--- src/rtl/fetch_stage_pkg.sv ---
// Shared CPU definitions: fetch FSM states, bubble instruction, halt opcode.
// Imported by fetch, decode and hazard logic.
package fetch_stage_pkg;

  typedef enum logic [1:0] {
    S_FETCH = 2'd0,
    S_WAIT  = 2'd1,
    S_DRAIN = 2'd2,
    S_HALT  = 2'd3
  } fetch_state_e;

  localparam logic [15:0] CPU_NOP_INSTR  = 16'h0000;
  localparam logic [3:0]  CPU_HLT_OPCODE = 4'hF;
  localparam logic [15:0] PC_STEP        = 16'd2;

  function automatic logic is_hlt(
    input logic [15:0] instr,
    input logic [3:0]  op
  );
    return instr[15:12] == op;
  endfunction

endpackage

--- src/rtl/fetch_stage_pc_register.sv ---
// pc_register: 16-bit program counter with write enable.
// Ports: clk, rst (async active-low), i_we, i_d -> o_q.
module pc_register #(
  parameter logic [15:0] RESET_PC = 16'h0000
) (
  input  logic        clk,
  input  logic        rst,
  input  logic        i_we,
  input  logic [15:0] i_d,
  output logic [15:0] o_q
);

  logic [15:0] r_pc;

  always_ff @(posedge clk or negedge rst) begin
    if (!rst) begin
      r_pc <= RESET_PC;
    end else if (i_we) begin
      r_pc <= i_d;
    end
  end

  assign o_q = r_pc;

endmodule

--- src/rtl/fetch_stage.sv ---
// fetch_stage: PC sequencing, imem request/response, branch squash, HLT.
// Ports: clk/rst, stall, branch_*, imem_*, pc_out/instr_out/fd_enable, halted.
module fetch_stage
  import fetch_stage_pkg::*;
#(
  parameter logic [15:0] RESET_PC   = 16'h0000,
  parameter logic [15:0] NOP_INSTR  = CPU_NOP_INSTR,
  parameter logic [3:0]  HLT_OPCODE = CPU_HLT_OPCODE
) (
  input  logic        clk,
  input  logic        rst,
  input  logic        stall,
  input  logic        branch_taken,
  input  logic [15:0] branch_target,
  output logic        imem_req,
  output logic [15:0] imem_addr,
  input  logic [15:0] imem_rdata,
  input  logic        imem_valid,
  output logic [15:0] pc_out,
  output logic [15:0] instr_out,
  output logic        fd_enable,
  output logic        halted
);

  fetch_state_e r_state;
  fetch_state_e w_next;
  logic [15:0]  r_target;
  logic [15:0]  w_pc;
  logic [15:0]  w_pc_plus2;
  logic [15:0]  w_pc_d;
  logic         w_pc_we;
  logic         w_tgt_we;
  logic         w_present;

  pc_register #(
    .RESET_PC(RESET_PC)
  ) u_pc (
    .clk (clk),
    .rst (rst),
    .i_we(w_pc_we),
    .i_d (w_pc_d),
    .o_q (w_pc)
  );

  assign w_pc_plus2 = w_pc + PC_STEP;

  always_ff @(posedge clk or negedge rst) begin
    if (!rst) begin
      r_state  <= S_FETCH;
      r_target <= 16'h0000;
    end else begin
      r_state <= w_next;
      if (w_tgt_we) begin
        r_target <= branch_target;
      end
    end
  end

  always_comb begin
    w_next    = r_state;
    w_pc_we   = 1'b0;
    w_pc_d    = w_pc_plus2;
    w_tgt_we  = 1'b0;
    w_present = 1'b0;
    unique case (r_state)
      S_FETCH, S_WAIT: begin
        if (branch_taken) begin
          // A miss already outstanding in WAIT must be drained
          // before the target can be requested.
          if (r_state == S_WAIT && !imem_valid) begin
            w_tgt_we = 1'b1;
            w_next   = S_DRAIN;
          end else begin
            w_pc_we = 1'b1;
            w_pc_d  = branch_target;
            w_next  = S_FETCH;
          end
        end else if (stall) begin
          w_next = r_state;
        end else if (imem_valid) begin
          w_present = 1'b1;
          w_pc_we   = 1'b1;
          w_next    = is_hlt(imem_rdata, HLT_OPCODE) ? S_HALT : S_FETCH;
        end else begin
          w_next = S_WAIT;
        end
      end
      S_DRAIN: begin
        if (branch_taken) begin
          if (imem_valid) begin
            w_pc_we = 1'b1;
            w_pc_d  = branch_target;
            w_next  = S_FETCH;
          end else begin
            w_tgt_we = 1'b1;
          end
        end else if (!stall && imem_valid) begin
          w_pc_we = 1'b1;
          w_pc_d  = r_target;
          w_next  = S_FETCH;
        end
      end
      S_HALT: begin
        w_next = S_HALT;
      end
    endcase
  end

  // PC is held through WAIT/DRAIN, so it is the stale address to drain.
  assign imem_req  = (r_state != S_HALT);
  assign imem_addr = w_pc;
  assign pc_out    = w_pc_plus2;
  assign instr_out = (rst && w_present) ? imem_rdata : NOP_INSTR;
  assign fd_enable = ~stall;
  assign halted    = (r_state == S_HALT);

endmodule
--- config.mk ---
export PLATFORM = ihp-sg13g2
export DESIGN_NAME = fetch_stage
export DESIGN_NICKNAME = d
export VERILOG_FILES = /design/src/rtl/fetch_stage_pkg.sv /design/src/rtl/fetch_stage_pc_register.sv /design/src/rtl/fetch_stage.sv
export SDC_FILE = /design/constraint.sdc
export NUM_CORES = 1
export LEC_CHECK = 0
export BUFFER_PORTS_ARGS = -buffer_cell sg13g2_buf_2
export CAP_MARGIN = 20
export CELL_PAD_IN_SITES_DETAIL_PLACEMENT = 0
export CELL_PAD_IN_SITES_GLOBAL_PLACEMENT = 1
export CORE_MARGIN = 18
export CORE_UTILIZATION = 35
export CTS_CLUSTER_DIAMETER = 200
export DETAILED_ROUTE_END_ITERATION = 8
export GPL_TIMING_DRIVEN = 1
export PLACE_DENSITY = 0.87
export SLEW_MARGIN = 10
export SYNTH_ARGS = -nofsm -noshare
export SYNTH_HDL_FRONTEND = slang
export SYNTH_SLANG_ARGS = --single-unit
--- constraint.sdc ---
create_clock -name clk -period 1.3 [get_ports clk]
set_clock_uncertainty 0.15 [all_clocks]
set_input_delay 0.065 -clock clk [delete_from_list [all_inputs] [get_ports clk]]
set_output_delay 0.065 -clock clk [all_outputs]
set_load 0.01 [all_outputs]
# ---- Word-level counts from Yosys, hierarchy flattened
# Cells that the tools add are included.
dict set report word_totals {
  out_inout_bits 51
  regBits 34
  romBits 0
  input_bits 37
  word_cells 51
  ram_bits 0
  mem_count 0
  latch_bits 0
}
dict set report op_classes {
  div 0
  n_mul 0
  magnitude_cmp 0
  n_addsub 1
  reduce_logical 8
  eq_ne 8
  shift 0
  n_bitwise 1
  n_mux 30
}
# op count
set ops {}
lappend ops {{$mux 16} 6}
lappend ops {{$pmux 16 s2} 1}
lappend ops {{$add 16x2->16 const B} 1}
lappend ops {{$mux 2} 8}
lappend ops {{$mux 1} 12}
lappend ops {{$ne 3x3->1 const B} 3}
lappend ops {{$pmux 2 s3} 1}
lappend ops {{$eq 2x2->1 const B} 2}
lappend ops {{$eq 4x4->1 const B} 1}
lappend ops {{$pmux 1 s2} 2}
lappend ops {{$logic_and 1x1->1} 3}
lappend ops {{$reduce_and 3->1} 1}
lappend ops {{$eq 2x1->1 const B} 1}
lappend ops {{$logic_not 1->1} 2}
lappend ops {{$logic_not 2->1} 1}
lappend ops {{$ne 2x2->1 const B} 1}
lappend ops {{$reduce_or 2->1} 1}
lappend ops {{$not 1->1} 1}

# ---- Longest topological paths before layout
# Gate-level depths: netlist of run 1.
dict set report depth {
  ltp_word 6
  ltp_mapped 7
}

# ---- Hierarchy
# A second synthesis of run 1 with hierarchy kept.
dict set report hier_totals {
  hier_cells 222
  area_unflattened_um2 3845.6
}
# mod n_inst cells_each area_per_inst_um2
set by_module_without_submodules {}
lappend by_module_without_submodules {fetch_stage 1 188 2669.9}
lappend by_module_without_submodules {pc_register 1 34 1175.7}

# ---- Worst setup path after synthesis of run 1
# Ideal clock, no wire load.
dict set report synth_path {
  kind {reg2reg}
  startpoint {register u_pc.r_pc[1], in the netlist u_pc.o_q[1]}
  endpoint {register u_pc.r_pc[14], in the netlist u_pc.o_q[14]}
  stages_incl_launch_ff 7
  required_time_ns 1.023
  slack_ns -0.005
  setup_time_ns 0.127
  t_arrival_ns 1.027
  path_buffers 1
  cell_sequence {dfrbpq_1 > nand4_1 > buf_4 > or4_1 > and3_1 > o21ai_1 > nand3_1}
}
dict set report synth_between {
  elab_chain_cells 4
  elab_cells_between_ends 7
  classes_between {add/sub: 1; mux: 6}
}
# item line_no
set synth_rtl {}
lappend synth_rtl {{start, declared} fetch_stage_pc_register.sv:13} ;# logic [15:0] r_pc;
lappend synth_rtl {{start signal, assigned} fetch_stage_pc_register.sv:19} ;# r_pc <= i_d;
lappend synth_rtl {{$add 16x2->16 (*)} fetch_stage.sv:45} ;# assign w_pc_plus2 = w_pc + PC_STEP;
lappend synth_rtl {{$mux 16, on equally long branches} {fetch_stage.sv:97, fetch_stage.sv:70, fetch_stage.sv:90}}
lappend synth_rtl {{$mux 16, on equally long branches} {fetch_stage.sv:89, fetch_stage.sv:67}}
lappend synth_rtl {{$pmux 16 s2 (*)} fetch_stage.sv:65} ;# unique case (r_state)
# Mark *: on every way between the ends. The rest lies on a longest branch, timed or not.
# A chain may end at the register's enable or synchronous reset.

# ---- Worst setup path after layout of run 1
dict set report layout_path {
  startpoint {register u_pc.r_pc[4], in the netlist u_pc.o_q[4]}
  endpoint {output pc_out[15]}
}
dict set report layout_between {
  elab_chain_cells 1
}
# item line_no
set layout_rtl {}
lappend layout_rtl {{$add 16x2->16} fetch_stage.sv:45}
lappend layout_rtl {{end, declared} fetch_stage.sv:19} ;# output logic [15:0] pc_out,
# Every way passes these cells.

==> flow_summary.ini, run 1 <==
[global_route]
antenna_found_initial = 0
grt_first_pass_wirelength_um = 17000
grt_pass1_vias = 2533
grt_usage = 0.0753
grt-ovfl-total = 0
grt_max_degree = 9

[route]
via_count = 2464
ant_nets = 0
drtIter0Drc = 199
remaining_drc_errors = 0
via_per_inst = 5.68
avgRoutedWirePerCell_um = 25.7
firstDrtPassIters = 4
drt-total-wl_um = 11200

[setup_path]
path_max_fanout = 3
crit_path_start_kind = flop
required_ns = 1.09
cp.arrival_ns = 1.20
worst_setup_path_end_kind = output port
crit_type = reg2out

[clocking]
insertion_delay_ns = 0.22
clockBufferDepth = 2
clock_sinks = 34
htreeDepth = 3
cts-buffers-inserted = 9
cts_tree = built
cts-root-buf = buf_4
clk_pin_slew_ns = 0.04

[timing]
worst_pin_slew_ns = 0.236
slew_violations = 0
hold_slack_ns = 0.0250
min_period_ns = 1.42
fmax_mhz = 704
slew_headroom = 0.906
fin_ws_ns = -0.120
rsz0062_at_grt = yes
finalHoldViolCount = 0
setup_tns_ns = -0.705
setup_viol = 13
fin_crit_sh = 1.09
drv_fanout = 0

[logic_synthesis]
synthTopCellsByArea = dfrbpq_1 (42%), mux2_1 (7.4%), and2_1 (6.7%), xnor2_1 (4.8%), a22oi_1 (4.1%)
synth_common_cells = dfrbpq_1 (34), and2_1 (29), o21ai_1 (17)
yosysUniqueCellTypes = 31
ys_seq_elements = 34
yosys_warnings = 1
synth-seq-area-share = 0.424
syn_area_um2 = 3930
avgSynthCellArea_um2 = 16.2
yosysTopAreaCellShare = 0.424
yosysMostFrequentCell = dfrbpq_1
synth_top_cell_by_area = dfrbpq_1
syn_nets = 279
ys.flop_type = dfrbpq_1
netlist_instances = 242

[placement]
port-buffer-count = 87
dp_slack_ns = -0.0466
placed_cell_area_um2 = 4940
dpl.hpwl_um = 8470
placed_cells = 364
place_congestion = 0.586

[final_layout]
syn_to_final_growth_pct = 49.5
drive_gt1_frac = 0.343
nNetsFinal = 467
fin_area_um2 = 5880
stdcell_count = 434
antenna_cells = 0

[power]
pwr-share-seq = 0.517
clkPwrFrac = 0.127
p_sw_frac = 0.282
p_int_mw = 3.07
vdd_drop_max_v = 0.00650
powerDensity_nw_per_um2 = 728
p_sw_mw = 1.21
p_comb_frac = 0.357
p_leak_nw = 344

[min_path]
hp-class = in2reg

[die]
die-area_um2 = 20200
rows = 27
ios = 88
taps = 0
fp.coreArea_um2 = 10800
start_util = 0.365
die_h_um = 142
die_w_um = 142

[status]
status = finished, violations left
violations = negative setup slack

[flow_run]
maxCapViolCount = 0
-- per-layer routing --
metal	global-route usage	routed length [um]	vias to the layer above
Metal1	-	-	1260
Metal2	0.185	5770	1137
Metal3	0.121	4970	67
Metal4	0.00232	421	0
Metal5	0	0	-
-- power groups by stage --
stage	logic [mW]	registers [mW]	clock network (mW)
finish	1.53	2.21	0.541
global route	1.68	2.25	0.598
CTS	1.44	2.20	0.547
detailed placement	1.36	2.21	0
global placement	1.33	2.19	0
floorplan	0.704	2.24	0
-- logic make-up (layout without fill, tap and decap cells) --
kind of cell / count (synthesis) / in the layout / synth area share
and+or+nand+nor: 96 / 96 / 0.240
AOI/OAI and AO/OA: 51 / 51 / 0.138
DFF: 34 / 34 / 0.424
buffers and inverters: 29 / 221 / 0.0646
xor gates and xnor gates: 16 / 16 / 0.0591
muxes: 16 / 16 / 0.0739
-- repair_timing --
item,4_1_cts,5_1_grt
endpoints found under the hold margin,31,0
gates cloned,0,0
pin swaps,17,47
endpoints found under the setup margin,29,53
hold buffers,19,0
setup buffers,19,20
gates resized for setup,19,26
-- worst paths after layout --
check / from / endpoint / slack (ns) / cells after the start
min in group asynchronous: rst / r_target[13] / 0.29 / 2
hold reg to reg: r_target[2] / r_target[2] / 0.17 / 1
setup / recovery: u_pc.o_q[4] / pc_out[15] / -0.12 / 6
setup reg to reg: u_pc.o_q[4] / u_pc.o_q[15] / -0.08 / 8
hold / removal: imem_rdata[14] / r_state[1] / 0.02 / 5
max in group asynchronous: rst / u_pc.o_q[8] / 0.23 / 4
-- layout make-up --
type                            count  area (um2)
Fill cell                         634        4900
Multi-Input combinational cell    179        2050
Timing Repair Buffer              192        1910
Sequential cell                    34        1680
Clock buffer                        9         131
Inverter                           14        76.2
Clock inverter                      6        32.7
-- through the flow --
step	total power, mW	utilization
finish	4.28	0.545
global route	4.52	0.545
CTS	4.19	0.521
detailed placement	3.57	0.458
global placement	3.52	0.458
floorplan	2.94	-
-- flip-flops by register name (all words and copies together), names as in the netlist --
register	count
r_state	2
u_pc.o_q	16
r_target	16
-- worst max-delay path: stages (launching register included) --
cell	delay, ns
dfrbpq_1	0.18
nand4_1	0.11
buf_2	0.12
nor4_2	0.16
nand3_1	0.18
xnor2_1	0.14
buf_2	0.10
-- cell usage in the layout (no fill, tap or decap), types with 8 or more instances in the layout --
cell type and n:
a22oi_1 15, and2_1 27, buf_1 60, buf_2 102
buf_4 14, dfrbpq_1 26, dfrbpq_2 8, dlygate4sd3_1 19
inv_1 20, mux2_1 16, nand2_1 9, nand4_1 9
o21ai_1 17, xnor2_1 13
No activity file was read; power rests on OpenSTA's default activity.
==> inputs of run 2 (changes only) <==
--- a/config.mk
+++ b/config.mk
@@ -15,3 +15,2 @@
 export DETAILED_ROUTE_END_ITERATION = 8
-export GPL_TIMING_DRIVEN = 1
 export PLACE_DENSITY = 0.87
==> constraint.sdc (replaced) <==
create_clock -name clk -period 1.3 [get_ports clk]
set_clock_uncertainty 0.15 [all_clocks]
set_input_delay 0.13 -clock clk [delete_from_list [all_inputs] [get_ports clk]]
set_output_delay 0.13 -clock clk [all_outputs]
set_load 0.01 [all_outputs]
==> flow_summary.ini, run 2 (synthesis results as in run 1) <==
[timing]
slew_headroom = 0.919
drv_fanout = 0
fin_ws_ns = -0.166
setup_viol = 32
worst_pin_slew_ns = 0.203
fmax_mhz = 682
setup_tns_ns = -2.14
min_period_ns = 1.47
slew_violations = 0
rsz0062_at_grt = yes
fin_crit_sh = 1.13
finalHoldViolCount = 0

[flow_run]
maxCapViolCount = 0

[final_layout]
nNetsFinal = 474
regArea_um2 = 1670
fin_area_um2 = 6000
stdcell_count = 441
final_common_cell = buf_2
multi_input_area_um2 = 2040
antenna_cells = 0
layout_common_cells = buf_2 (103), buf_1 (61), dfrbpq_1 (29)
n_fill_cell = 615
syn_to_final_growth_pct = 52.6
drive_gt1_frac = 0.342

[clocking]
htreeDepth = 3
clk_pin_slew_ns = 0.04
cts-buffers-inserted = 9
insertion_delay_ns = 0.23
clock_sinks = 34
clockBufferDepth = 2
cts-root-buf = buf_4
cts_tree = built

[power]
vdd_drop_max_v = 0.0120
pwr-share-seq = 0.505
clkPwrFrac = 0.122
p_int_mw = 3.15
p_leak_nw = 343
p_sw_frac = 0.277
p_sw_mw = 1.21
p_comb_frac = 0.373
powerDensity_nw_per_um2 = 726

[die]
start_util = 0.365
ios = 88
rows = 27
taps = 0
die_h_um = 142
die_w_um = 142
fp.coreArea_um2 = 10800
die-area_um2 = 20200

[placement]
placed_cells = 372
dp_slack_ns = -0.00187
placed_cell_area_um2 = 4980
place_congestion = 0.588
port-buffer-count = 87
dpl.hpwl_um = 8510

[route]
remaining_drc_errors = 0
metal3_length_um = 4970
drtIter0Drc = 143
via_per_inst = 5.56
avgRoutedWirePerCell_um = 24.6
ant_nets = 0
via_count = 2454
drt-total-wl_um = 10900
firstDrtPassIters = 4
wl_metal4_um = 313
wl_metal2_um = 5590

[global_route]
grt_first_pass_wirelength_um = 16600
grt_usage = 0.0748
grt_pass1_vias = 2510
grt_max_degree = 9
antenna_found_initial = 0
grt-ovfl-total = 0

[setup_path]
crit_slowest_cell = dfrbpq_1
cp.buffers_inverters = 2
cpPeakStageDelay_ns = 0.18
path_max_fanout = 2
cp.arrival_ns = 1.19
crit_type = reg2out
worst_setup_path_end_kind = output port
cp_cell_sequence = nand4_1, buf_4, nor4_2, nand3_1, xnor2_1, buf_2
critPathTopFamily = simple AND/OR/NAND/NOR gates
crit_path_start_kind = flop
required_ns = 1.02

[status]
status = finished, violations left
violations = negative setup slack

[min_path]
hp-class = in2reg
-- run 2: cell types whose count changed in the layout (fill, tap and decap cells not counted), sizes merged --
cell	previous run	this run
buf	182	190
dlygate4sd3	19	18
-- run 2: power groups by stage --
stage | Sequential [mW] | Clock, mW | Combinational (mW)
final | 2.20 | 0.531 | 1.63
after global routing | 2.23 | 0.585 | 1.79
after CTS | 2.20 | 0.541 | 1.54
after detailed placement | 2.20 | 0 | 1.39
after global placement | 2.19 | 0 | 1.35
after floorplan | 2.24 | 0 | 0.704
-- run 2: cell type report --
type                       count  area share
clock buffer                   9      0.0218
clock inverter                 6     0.00544
inverter                      14      0.0127
multi-input combinational    179       0.340
sequential                    34       0.279
timing repair buffer         199       0.341
-- run 2: path summary, 6_finish.rpt --
check / startpoint / end / slack, ns / depth (start not counted)
worst max-delay path: u_pc.o_q[4] / pc_out[15] / -0.17 / 6
worst min-delay path: imem_valid / r_state[1] / 0.06 / 3
worst max register to register: u_pc.o_q[4] / u_pc.o_q[15] / -0.08 / 8
worst min register to register: u_pc.o_q[0] / u_pc.o_q[0] / 0.17 / 2
max in group asynchronous: rst / r_target[13] / 0.54 / 2
min in group asynchronous: rst / u_pc.o_q[8] / 0.12 / 2
-- run 2: metrics by stage --
stage	power, mW	hold WS [ns]	util
floorplan	2.94	0.0614	-
global placement	3.54	0.158	0.462
detailed placement	3.59	0.161	0.462
CTS	4.28	0.0566	0.535
global route	4.61	0.0648	0.557
finish	4.36	0.0579	0.557
-- run 2: metal layers --
metal / vias to the layer above / part of all wire / GRT usage
Metal5: - / 0 / 0
Metal4: 0 / 0.029 / 0.000232
Metal3: 70 / 0.46 / 0.122
Metal2: 1111 / 0.51 / 0.183
Metal1: 1273 / - / -
-- run 2: tightest hold or removal path, cell delays in order --
cell and delay, ns:
buf_2 0.08, buf_1 0.11, o21ai_1 0.08
-- run 2: repair_timing --
item,in CTS,in global routing
hold buffers,18,0
endpoints found under the hold margin,27,0
pin swaps,36,29
endpoints found under the setup margin,38,45
resized for setup,32,24
setup buffers,22,17
==> inputs of run 3 (changes only) <==
- SETUP_SLACK_MARGIN: unset -> 0.1
==> flow_summary.ini, run 3 (synthesis results as in run 1) <==
[status]
status = finished, violations left
violations = negative setup slack

[power]
vdd_drop_max_v = 0.0102
powerDensity_nw_per_um2 = 719
p_leak_nw = 341
p_sw_frac = 0.273
p_int_mw = 3.20
p_sw_mw = 1.20
pwr-share-seq = 0.510
total_power_mw = 4.40
p_comb_frac = 0.372
clkPwrFrac = 0.118

[final_layout]
drive_gt1_frac = 0.389
nNetsFinal = 467
layout_common_cells = buf_2 (100), buf_1 (53), and2_1 (27)
final_common_cell = buf_2
stdcell_count = 434
syn_to_final_growth_pct = 55.6
antenna_cells = 0
fin_area_um2 = 6120

[timing]
slew_headroom = 0.899
fin_crit_sh = 1.11
finalHoldViolCount = 0
min_period_ns = 1.45
setup_viol = 17
fmax_mhz = 691
worst_pin_slew_ns = 0.254
fin_ws_ns = -0.147
drv_fanout = 0
rsz0062_at_grt = yes
slew_violations = 0

[min_path]
min_to = r_state[1]
hold_depth = 3
hp-class = in2reg
hold_start = branch_taken

[route]
firstDrtPassIters = 4
via_per_inst = 5.59
via_count = 2424
drt-total-wl_um = 10800
drtIter0Drc = 212
avgRoutedWirePerCell_um = 25.0
remaining_drc_errors = 0
ant_nets = 0

[placement]
placed_cell_area_um2 = 4880
placed_cells = 355
dp_slack_ns = -0.0340
place_congestion = 0.514
dpl.hpwl_um = 8140
port-buffer-count = 87

[global_route]
grt_first_pass_wirelength_um = 16500
metal2_usage = 0.203
metal4_usage = 0.000929
use_metal3 = 0.107
antenna_found_initial = 0
grt-ovfl-total = 0
gr-max-usage-layer = Metal2
grt_usage = 0.0747
grt_max_degree = 9
grt_pass1_vias = 2442

[flow_run]
maxCapViolCount = 0

[setup_path]
path_max_fanout = 5
r2r.worst_path.cells = 10
timing.rr.end = u_pc.o_q[8]
regToRegStartpoint = u_pc.o_q[4]
cp.arrival_ns = 1.17
worst_setup_path_end_kind = output port
required_ns = 1.02
crit_type = reg2out
ff2ff_setup_slack_ns = -0.09
crit_path_start_kind = flop

[die]
fp.coreArea_um2 = 10800
start_util = 0.365
die_w_um = 142
die_h_um = 142
die-area_um2 = 20200
rows = 27
ios = 88
taps = 0

[clocking]
clock_sinks = 34
cts-root-buf = buf_4
cts-buffers-inserted = 9
clockBufferDepth = 2
clk_pin_slew_ns = 0.04
cts_tree = built
htreeDepth = 3
insertion_delay_ns = 0.23
==> run 3: changes by cell type in the layout (fill, tap and decap cells not counted), moves of 2 or more <==
cell,before,now
buf_1,61,53
buf_16,0,3
buf_2,103,100
dfrbpq_1,29,22
dfrbpq_2,5,12
nand2_1,11,6
nand2_2,3,8
nor2_1,6,4
nor2_2,4,6
nor2b_1,7,4
nor2b_2,0,3
==> run 3: layer usage <==
layer / vias up / wire [um]
Metal2: 1087 / 6090
Metal5: - / 0
Metal1: 1257 / -
Metal3: 80 / 4250
Metal4: 0 / 501
==> run 3: worst max-delay path by stage <==
| stage | startpoint | endpoint | slack (ns) | depth (start not counted) |
|---|---|---|---|---|
| 2_1_floorplan | u_pc.o_q[2] | u_pc.o_q[14] | 0.08 | 6 |
| 3_3_place_gp | imem_valid | u_pc.o_q[8] | 0.006 | 6 |
| 3_5_place_dp | u_pc.o_q[6] | u_pc.o_q[12] | -0.03 | 5 |
| 4_1_cts | u_pc.o_q[4] | pc_out[15] | -0.16 | 6 |
| 5_1_grt | u_pc.o_q[4] | pc_out[11] | -0.26 | 7 |
| 6_report | u_pc.o_q[4] | pc_out[8] | -0.15 | 7 |
==> run 3: final cells by class <==
type	count	area, um2
Clock buffer	9	131
Clock inverter	6	32.7
Fill cell	591	4660
Inverter	14	76.2
Multi-Input combinational cell	179	2090
Sequential cell	34	1690
Timing Repair Buffer	192	2100
==> run 3: what timing repair did <==
| action | 4_1_cts | 5_1_grt |
|---|---|---|
| pin swaps | 46 | 22 |
| resized for setup | 45 | 25 |
| endpoints found under the setup margin | 59 | 62 |
| setup buffers | 39 | 6 |
| endpoints found under the hold margin | 26 | 0 |
| hold buffers | 19 | 0 |
==> run 3: critical path, stage by stage, from the launching register on <==
cell	delay [ns]
dfrbpq_2	0.19
nand4_1	0.12
buf_4	0.12
buf_1	0.08
buf_8	0.07
nor3_2	0.11
xnor2_1	0.13
buf_2	0.12
==> run 3: power by group through the flow <==
| stage | combinational, mW | clock [mW] | sequential, mW |
|---|---|---|---|
| after floorplan | 0.716 | 0 | 2.26 |
| after global placement | 1.29 | 0 | 2.24 |
| after detailed placement | 1.32 | 0 | 2.25 |
| after CTS | 1.58 | 0.535 | 2.23 |
| after global routing | 1.79 | 0.583 | 2.29 |
| final | 1.64 | 0.517 | 2.24 |
==> run 3: through the flow <==
step	utilization	hold WS, ns	setup TNS (ns)
floorplan	-	0.0614	0
global placement	0.453	0.149	0
detailed placement	0.453	0.161	-0.0701
CTS	0.552	0.0111	-1.47
global route	0.568	0.0326	-4.54
finish	0.568	0.0433	-1.38
